[src/rtl/mips_ctrl_pkg.sv]
// rtl/mips_ctrl_pkg.sv - shared states, opcode/funct constants and ALU codes for the multicycle controller
package mips_ctrl_pkg;

    typedef enum logic [3:0] {
        S_FETCH    = 4'd0,
        S_DECODE   = 4'd1,
        S_MEMADR   = 4'd2,
        S_MEMREAD  = 4'd3,
        S_MEMWB    = 4'd4,
        S_MEMWRITE = 4'd5,
        S_EXECUTE  = 4'd6,
        S_ALUWB    = 4'd7,
        S_BRANCH   = 4'd8,
        S_IMMEX    = 4'd9,
        S_IMMWB    = 4'd10,
        S_JUMP     = 4'd11
    } state_t;

    localparam logic [5:0] OP_RTYPE = 6'b000000;
    localparam logic [5:0] OP_LW    = 6'b100011;
    localparam logic [5:0] OP_SW    = 6'b101011;
    localparam logic [5:0] OP_BEQ   = 6'b000100;
    localparam logic [5:0] OP_BNE   = 6'b000101;
    localparam logic [5:0] OP_ADDI  = 6'b001000;
    localparam logic [5:0] OP_ANDI  = 6'b001100;
    localparam logic [5:0] OP_ORI   = 6'b001101;
    localparam logic [5:0] OP_J     = 6'b000010;

    localparam logic [5:0] F_ADD = 6'b100000;
    localparam logic [5:0] F_SUB = 6'b100010;
    localparam logic [5:0] F_AND = 6'b100100;
    localparam logic [5:0] F_OR  = 6'b100101;
    localparam logic [5:0] F_SLT = 6'b101010;
    localparam logic [5:0] F_MUL = 6'b011100;

    localparam logic [2:0] ALU_AND = 3'b000;
    localparam logic [2:0] ALU_OR  = 3'b001;
    localparam logic [2:0] ALU_ADD = 3'b010;
    localparam logic [2:0] ALU_SUB = 3'b100;
    localparam logic [2:0] ALU_MUL = 3'b101;
    localparam logic [2:0] ALU_SLT = 3'b110;

    localparam logic [1:0] ALUOP_ADD   = 2'b00;
    localparam logic [1:0] ALUOP_SUB   = 2'b01;
    localparam logic [1:0] ALUOP_FUNCT = 2'b10;
    localparam logic [1:0] ALUOP_IMM   = 2'b11;

    // Successor of DECODE; an undecodable opcode returns S_FETCH, which no legal opcode does.
    function automatic state_t decode_next(input logic [5:0] op, input logic ext_isa);
        state_t nxt;
        case (op)
            OP_LW, OP_SW: nxt = S_MEMADR;
            OP_RTYPE:     nxt = S_EXECUTE;
            OP_BEQ:       nxt = S_BRANCH;
            OP_BNE:       nxt = ext_isa ? S_BRANCH : S_FETCH;
            OP_ADDI:      nxt = S_IMMEX;
            OP_ANDI,
            OP_ORI:       nxt = ext_isa ? S_IMMEX : S_FETCH;
            OP_J:         nxt = S_JUMP;
            default:      nxt = S_FETCH;
        endcase
        return nxt;
    endfunction

endpackage

[src/rtl/alu_decoder.sv]
// rtl/alu_decoder.sv - maps FSM alu_op and funct to a 3-bit ALU operation code
module alu_decoder
    import mips_ctrl_pkg::*;
#(
    parameter bit EXT_ISA = 1'b1
) (
    input  logic [1:0] alu_op,
    input  logic [5:0] funct,
    output logic [2:0] alu_control
);

    // Unknown R-type funct falls back to add without flagging anything.
    always_comb begin
        alu_control = ALU_ADD;
        case (alu_op)
            ALUOP_ADD: alu_control = ALU_ADD;
            ALUOP_SUB: alu_control = ALU_SUB;
            ALUOP_FUNCT: begin
                case (funct)
                    F_ADD:   alu_control = ALU_ADD;
                    F_SUB:   alu_control = ALU_SUB;
                    F_SLT:   alu_control = ALU_SLT;
                    F_MUL:   alu_control = ALU_MUL;
                    F_AND:   alu_control = EXT_ISA ? ALU_AND : ALU_ADD;
                    F_OR:    alu_control = EXT_ISA ? ALU_OR : ALU_ADD;
                    default: alu_control = ALU_ADD;
                endcase
            end
            ALUOP_IMM: alu_control = (funct == F_OR) ? ALU_OR : ALU_AND;
            default:   alu_control = ALU_ADD;
        endcase
    end

endmodule

[src/rtl/multicycle_control_unit.sv]
// rtl/multicycle_control_unit.sv - multicycle MIPS controller FSM with memory handshake
module multicycle_control_unit
    import mips_ctrl_pkg::*;
#(
    parameter bit MEM_HANDSHAKE = 1'b1,
    parameter bit EXT_ISA       = 1'b1,
    parameter int ALUCTRL_W     = 3
) (
    input  logic                 clk,
    input  logic                 rst_n,
    input  logic [5:0]           opcode,
    input  logic [5:0]           funct,
    input  logic                 zero,
    input  logic                 mem_ready,
    output logic                 mem_req,
    output logic                 iord,
    output logic                 ir_write,
    output logic                 mem_write,
    output logic                 mem_to_reg,
    output logic                 reg_dst,
    output logic                 reg_write,
    output logic                 alu_src_a,
    output logic [1:0]           alu_src_b,
    output logic                 zero_ext,
    output logic [1:0]           pc_src,
    output logic                 pc_en,
    output logic [ALUCTRL_W-1:0] alu_control,
    output logic                 illegal_op
);

    state_t     state;
    logic       ready;
    logic       is_bne;
    logic       is_imm_logic;
    logic [1:0] alu_op;
    logic       alu_active;
    logic [5:0] dec_funct;
    logic [2:0] dec_control;

    // Without the handshake every memory access completes in one cycle.
    assign ready        = MEM_HANDSHAKE ? mem_ready : 1'b1;
    // The instruction register is stable after FETCH, so opcode can steer later states.
    assign is_bne       = (opcode == OP_BNE);
    assign is_imm_logic = EXT_ISA && ((opcode == OP_ANDI) || (opcode == OP_ORI));

    // State sequencing; reset aborts any instruction straight back to FETCH.
    always_ff @(posedge clk or negedge rst_n) begin
        if (!rst_n) begin
            state <= S_FETCH;
        end else begin
            case (state)
                S_FETCH:    if (ready) state <= S_DECODE;
                S_DECODE:   state <= decode_next(opcode, EXT_ISA);
                S_MEMADR:   state <= (opcode == OP_SW) ? S_MEMWRITE : S_MEMREAD;
                S_MEMREAD:  if (ready) state <= S_MEMWB;
                S_MEMWB:    state <= S_FETCH;
                S_MEMWRITE: if (ready) state <= S_FETCH;
                S_EXECUTE:  state <= S_ALUWB;
                S_ALUWB:    state <= S_FETCH;
                S_BRANCH:   state <= S_FETCH;
                S_IMMEX:    state <= S_IMMWB;
                S_IMMWB:    state <= S_FETCH;
                S_JUMP:     state <= S_FETCH;
                default:    state <= S_FETCH;
            endcase
        end
    end

    // ALU operation class per state; IMMWB keeps the IMMEX selection stable.
    always_comb begin
        alu_op     = ALUOP_ADD;
        alu_active = 1'b0;
        case (state)
            S_FETCH, S_DECODE, S_MEMADR: alu_active = 1'b1;
            S_EXECUTE: begin
                alu_active = 1'b1;
                alu_op     = ALUOP_FUNCT;
            end
            S_BRANCH: begin
                alu_active = 1'b1;
                alu_op     = ALUOP_SUB;
            end
            S_IMMEX, S_IMMWB: begin
                alu_active = 1'b1;
                alu_op     = is_imm_logic ? ALUOP_IMM : ALUOP_ADD;
            end
            default: ;
        endcase
    end

    // Immediate-logic ops reuse the decoder's and/or selection through a synthetic funct.
    assign dec_funct = (alu_op == ALUOP_IMM) ? ((opcode == OP_ORI) ? F_OR : F_AND) : funct;

    alu_decoder #(
        .EXT_ISA(EXT_ISA)
    ) u_alu_decoder (
        .alu_op     (alu_op),
        .funct      (dec_funct),
        .alu_control(dec_control)
    );

    assign alu_control = (alu_active && rst_n) ? ALUCTRL_W'(dec_control) : '0;

    // Moore decode of datapath controls; memory-gated strobes follow ready, all forced low in reset.
    always_comb begin
        mem_req    = 1'b0;
        iord       = 1'b0;
        ir_write   = 1'b0;
        mem_write  = 1'b0;
        mem_to_reg = 1'b0;
        reg_dst    = 1'b0;
        reg_write  = 1'b0;
        alu_src_a  = 1'b0;
        alu_src_b  = 2'b00;
        zero_ext   = 1'b0;
        pc_src     = 2'b00;
        pc_en      = 1'b0;
        illegal_op = 1'b0;
        case (state)
            S_FETCH: begin
                mem_req   = 1'b1;
                alu_src_b = 2'b01;
                ir_write  = ready;
                pc_en     = ready;
            end
            S_DECODE: begin
                alu_src_b  = 2'b11;
                illegal_op = (decode_next(opcode, EXT_ISA) == S_FETCH);
            end
            S_MEMADR: begin
                alu_src_a = 1'b1;
                alu_src_b = 2'b10;
            end
            S_MEMREAD: begin
                mem_req = 1'b1;
                iord    = 1'b1;
            end
            S_MEMWB: begin
                reg_write  = 1'b1;
                mem_to_reg = 1'b1;
            end
            S_MEMWRITE: begin
                mem_req   = 1'b1;
                iord      = 1'b1;
                mem_write = 1'b1;
            end
            S_EXECUTE: begin
                alu_src_a = 1'b1;
            end
            S_ALUWB: begin
                reg_write = 1'b1;
                reg_dst   = 1'b1;
            end
            S_BRANCH: begin
                alu_src_a = 1'b1;
                pc_src    = 2'b01;
                pc_en     = is_bne ? ~zero : zero;
            end
            S_IMMEX: begin
                alu_src_a = 1'b1;
                alu_src_b = 2'b10;
                zero_ext  = is_imm_logic;
            end
            S_IMMWB: begin
                reg_write = 1'b1;
                alu_src_a = 1'b1;
                alu_src_b = 2'b10;
                zero_ext  = is_imm_logic;
            end
            S_JUMP: begin
                pc_src = 2'b10;
                pc_en  = 1'b1;
            end
            default: ;
        endcase
        if (!rst_n) begin
            mem_req    = 1'b0;
            iord       = 1'b0;
            ir_write   = 1'b0;
            mem_write  = 1'b0;
            mem_to_reg = 1'b0;
            reg_dst    = 1'b0;
            reg_write  = 1'b0;
            alu_src_a  = 1'b0;
            alu_src_b  = 2'b00;
            zero_ext   = 1'b0;
            pc_src     = 2'b00;
            pc_en      = 1'b0;
            illegal_op = 1'b0;
        end
    end

endmodule

[config.mk]
export PLATFORM = asap7
export DESIGN_NAME = multicycle_control_unit
export DESIGN_NICKNAME = d
export VERILOG_FILES = /design/src/rtl/mips_ctrl_pkg.sv /design/src/rtl/alu_decoder.sv /design/src/rtl/multicycle_control_unit.sv
export SDC_FILE = /design/constraint.sdc
export NUM_CORES = 1
export LEC_CHECK = 0
export ABC_AREA = 1
export BUFFER_PORTS_ARGS = -buffer_cell BUFx2_ASAP7_75t_R
export CAP_MARGIN = 25
export CORE_AREA = 1 1 7.5 7.7
export CORNER = BC
export CTS_CLUSTER_SIZE = 28
export DETAILED_ROUTE_END_ITERATION = 8
export DIE_AREA = 0 0 8.5 8.7
export PLACE_DENSITY = 0.69
export SYNTH_ARGS = -nofsm -noshare
export SYNTH_HDL_FRONTEND = slang
export SYNTH_SLANG_ARGS = --single-unit
[constraint.sdc]
# times in ps, capacitances in fF
create_clock -name clk -period 150 [get_ports clk]
set_clock_uncertainty 15 [all_clocks]
set_input_delay 7.5 -clock clk [delete_from_list [all_inputs] [get_ports clk]]
set_output_delay 7.5 -clock clk [all_outputs]
set_load 3 [all_outputs]
==> summary.md <==
| Metric | Value |
|---|---|
| Reg2reg path depth | `8` |
| Slowest cell delay on critical path | `~56 ps` |
| Max-cap violation count | `0` |
| Num CTS Buffers | `3` |
| Share of cells above drive strength 1 | `between 50% and 60%` |
| Worst Tran Pin Value | `about 44 ps` |
| Reg2reg start | `state[3]` |
| Seq pwr share | `under 10%` |
| Multi-input logic area | `12.7 sq um` |
| Arrival @ worst endpoint | `185 ps` |
| Post-Synthesis Cells | `about 150` |
| Largest net degree at the start of global routing | `9` |
| Critical R2R Capture | `state[2]` |
| Most frequent cell after synthesis | `NOR2x1` |
| Initial core utilization | `between 30% and 40%` |
| Top-area cell type share of the netlist area | `roughly 14%` |
| Placed insts | `259` |
| DR DRC count | `0` |
| GP Congestion | `roughly 0.51` |
| Final #Nets | `247` |
| Drt wl/cell | `between 1 and 1.5 um` |
| Top reg by flops | `state` |
| Port bufs | `33` |
| Final worst slack | `-57.6 ps` |
| Outcome | `finished, violations left` |
| Net Sw Frac | `between 40% and 50%` |
| Area leader, netlist | `NOR2x1` |
| CP Class | `flip-flop to output pin` |
| TritonCTS clock tree | `done` |
| Layout Cells excl Fill | `between 200 and 300` |
| Startpoint Class | `flip-flop` |
| Leak Pwr | `about 18 nW` |
| Skew-Pair Late Insertion Delay | `roughly 25 ps` |
| Max FO, Critical Path | `5` |
| Inserted Diodes | `0` |
| Setup violations, final | `22` |
| Top cells by area, synth | `NOR2x1 (14%), NAND2x1 (13%), DFFASRHQNx1 (9.5%), AOI21x1 (8.0%), OAI21x1 (7.3%)` |
| Main flop type after synthesis | `DFFASRHQNx1` |
| Clock buffer depth | `2` |
| Via count | `between 1000 and 1500` |
| Hold WC Path Type | `input port to async pin` |
| Io pins | `34` |
| Max Slew Vio Count | `0` |
| Pre-CTS setup slack | `-33.8 ps` |
| Final antenna-violating net count | `0` |
| R2R Setup Slk | `-35 ps` |
| Syn_area_per_cell | `about 0.11 sq um` |
| Asr flop ratio synth | `100%` |
| Area growth syn-to-layout | `54.0%` |
| Crit path required time | `between 100 and 150 ps` |
| Logic pwr share | `88.3%` |
| Seq/Total Area, Yosys | `a little under a tenth` |
| Clock Sinks | `4` |
| Die height | `a little under 9 um` |
| Top delay family on crit path | `flip-flops` |
| Synth warn | `1` |
| Row cnt | `24` |
| Via/cell ratio | `5.12` |
| Initial DRC Count | `17` |
| Top Registers | `state (4)` |
| Syn Std Cell Area | `roughly 16 sq um` |
| Total congestion overflow | `0` |
| Die width | `roughly 8.5 um` |
| TritonRoute pass-1 iters | `2` |
| Pwr per Cell Area | `between 30000 and 40000 nW/um^2` |
| Final hold vios | `0` |
| Fmax | `4.82 GHz` |
| CP max stage cell | `DFFASRHQNx1` |
| Largest register FFs | `4` |
| Peak VDD IR | `between 6 and 7 mV` |
| Die area | `roughly 74 sq um` |
| M4 wire len | `approximately 21 um` |
| Clock Tree Root | `BUFx2` |
| Slew margin rel. | `86.2%` |
| Number of global-route vias before repair | `approximately 1500` |
| Period utilization | `138%` |
| Crit path buffers/inverters | `2` |
| RSZ-0062 raised after global routing | `yes` |
| Clock slew at reported path FFs | `7 ps` |
| M3 WL post-DR | `around 170 um` |
| FF/Latch Area | `around 1.5 sq um` |
| Crit end category | `output pin` |
| Top cells by count, synth | `NOR2x1 (25), NAND2x1 (23), INVx1 (15)` |
| Yosys reg bits | `4` |
| Count of cell types in the netlist | `30` |
| First-pass GRT wire length | `~600 um` |
| Hpwl dp | `279 um` |
| Clk pwr share | `about 4.7%` |
| Worst path cell trace | `INVx3 -> NAND2x2 -> AOI21x1 -> NAND2x2 -> OAI21x1 -> AOI21x1 -> BUFx3` |
| Htree depth | `1` |
| Core area | `around 42 sq um` |
| Final-layout fill cell count | `around 250` |
| M2 WL | `116 um` |
| Cell Int Power | `about 480 uW` |
| Total Wirelength | `327 um` |
| Total global-route track usage | `around 6.1%` |
| P_sw | `roughly 410 uW` |
| Fin crit period | `approximately 210 ps` |
| Failing checks | `setup timing` |
-- stage by stage --
step	total power [mW]	cell area, sq um	setup TNS [ps]	utilization, %	hold WS (ps)
6_report	0.893	24.7	-943	59.2	2.97
5_1_grt	0.926	24.7	-1073	59.2	3.48
4_1_cts	0.884	24.5	-922	58.7	1.76
3_5_place_dp	0.720	22.2	-437	53.3	-2.13
3_3_place_gp	0.718	22.2	-416	53.3	-2.15
2_1_floorplan	0.534	16.3	-164	-	-24.4
-- per-layer routing --
metal	part of all wire, %	vias to the layer above	GRT usage (%)
M1	-	623	-
M2	35	732	11.7
M3	53	44	13.7
M4	6.4	20	1.86
M5	4.6	0	1.74
M6	0	0	0
M7	0	-	0
-- worst max-delay path by stage --
| stage | cells past startpoint | slack, ps | endpoint | startpoint |
|---|---|---|---|---|
| 2_1_floorplan | 7 | -21 | pc_en | state[3] |
| 3_3_place_gp | 7 | -32 | alu_control[0] | state[3] |
| 3_5_place_dp | 7 | -34 | alu_control[0] | state[3] |
| 4_1_cts | 7 | -57 | alu_control[0] | state[3] |
| 5_1_grt | 7 | -66 | alu_control[0] | state[3] |
| 6_report | 7 | -58 | alu_control[0] | state[3] |
-- logic make-up after synthesis --
logic type | share of synthesized area [%]
DFF | 9.47
AOI/OAI and AO/OA | 19.1
other | 0.273
and+or+nand+nor | 56.7
buffers and inverters | 14.4
-- worst register-to-register path, delay by kind of cell, from the launching register on --
kind	cells	stage delay, ps
AO/OA/AOI/OAI	2	23
AND/OR/NAND/NOR	4	44
buffers and inverters	2	33
flip-flops	1	56
-- placed cells by master, fill, tap and decap left out --
cell type    Yosys  final
BUFx3            2     43
BUFx2            0     29
NOR2x1          25     23
NAND2x1         23     19
INVx1           15     15
BUFx6f           2     12
NAND2x2          7     11
AOI21x1         11     11
OAI21x1         10     10
AND2x2           8      7
NOR3x1           6      6
NOR2x2           3      5
AND3x1           5      5
NAND3x1          4      4
DFFASRHQNx1      4      4
TIEHIx1          1      4
INVx3            1      3
INVx2            5      3
AO21x1           3      3
AND2x4           1      2
OA21x2           2      2
INVx8            1      1
AND3x4           0      1
OR2x2            1      1
INVx4            1      1
OAI22x1          1      1
OR5x1            1      1
OR4x2            1      1
AND4x2           1      1
-- power groups by stage --
stage | sequential [mW] | combinational (mW) | clock (mW)
floorplan | 0.0658 | 0.468 | 0
global placement | 0.0632 | 0.655 | 0
detailed placement | 0.0634 | 0.656 | 0
CTS | 0.0629 | 0.779 | 0.0421
global route | 0.0636 | 0.817 | 0.0452
finish | 0.0628 | 0.789 | 0.0417
-- layout make-up --
class / instances / share of cell area, %
timing repair buffer: 81 / 30.0
clock buffer: 3 / 0.887
tap: 48 / 5.68
sequential: 4 / 6.15
inverter: 23 / 5.20
multi-input combinational: 114 / 51.3
tie: 4 / 0.710
-- timing repair --
| action | in CTS | in global routing |
|---|---|---|
| setup buffers | 9 | 1 |
| gates resized for setup | 26 | 3 |
| hold endpoints to repair | 7 | 0 |
| pin swaps | 12 | 6 |
| endpoints found under the setup margin | 22 | 22 |
| hold buffers | 5 | 0 |
Power figures use the tool's default switching activity.
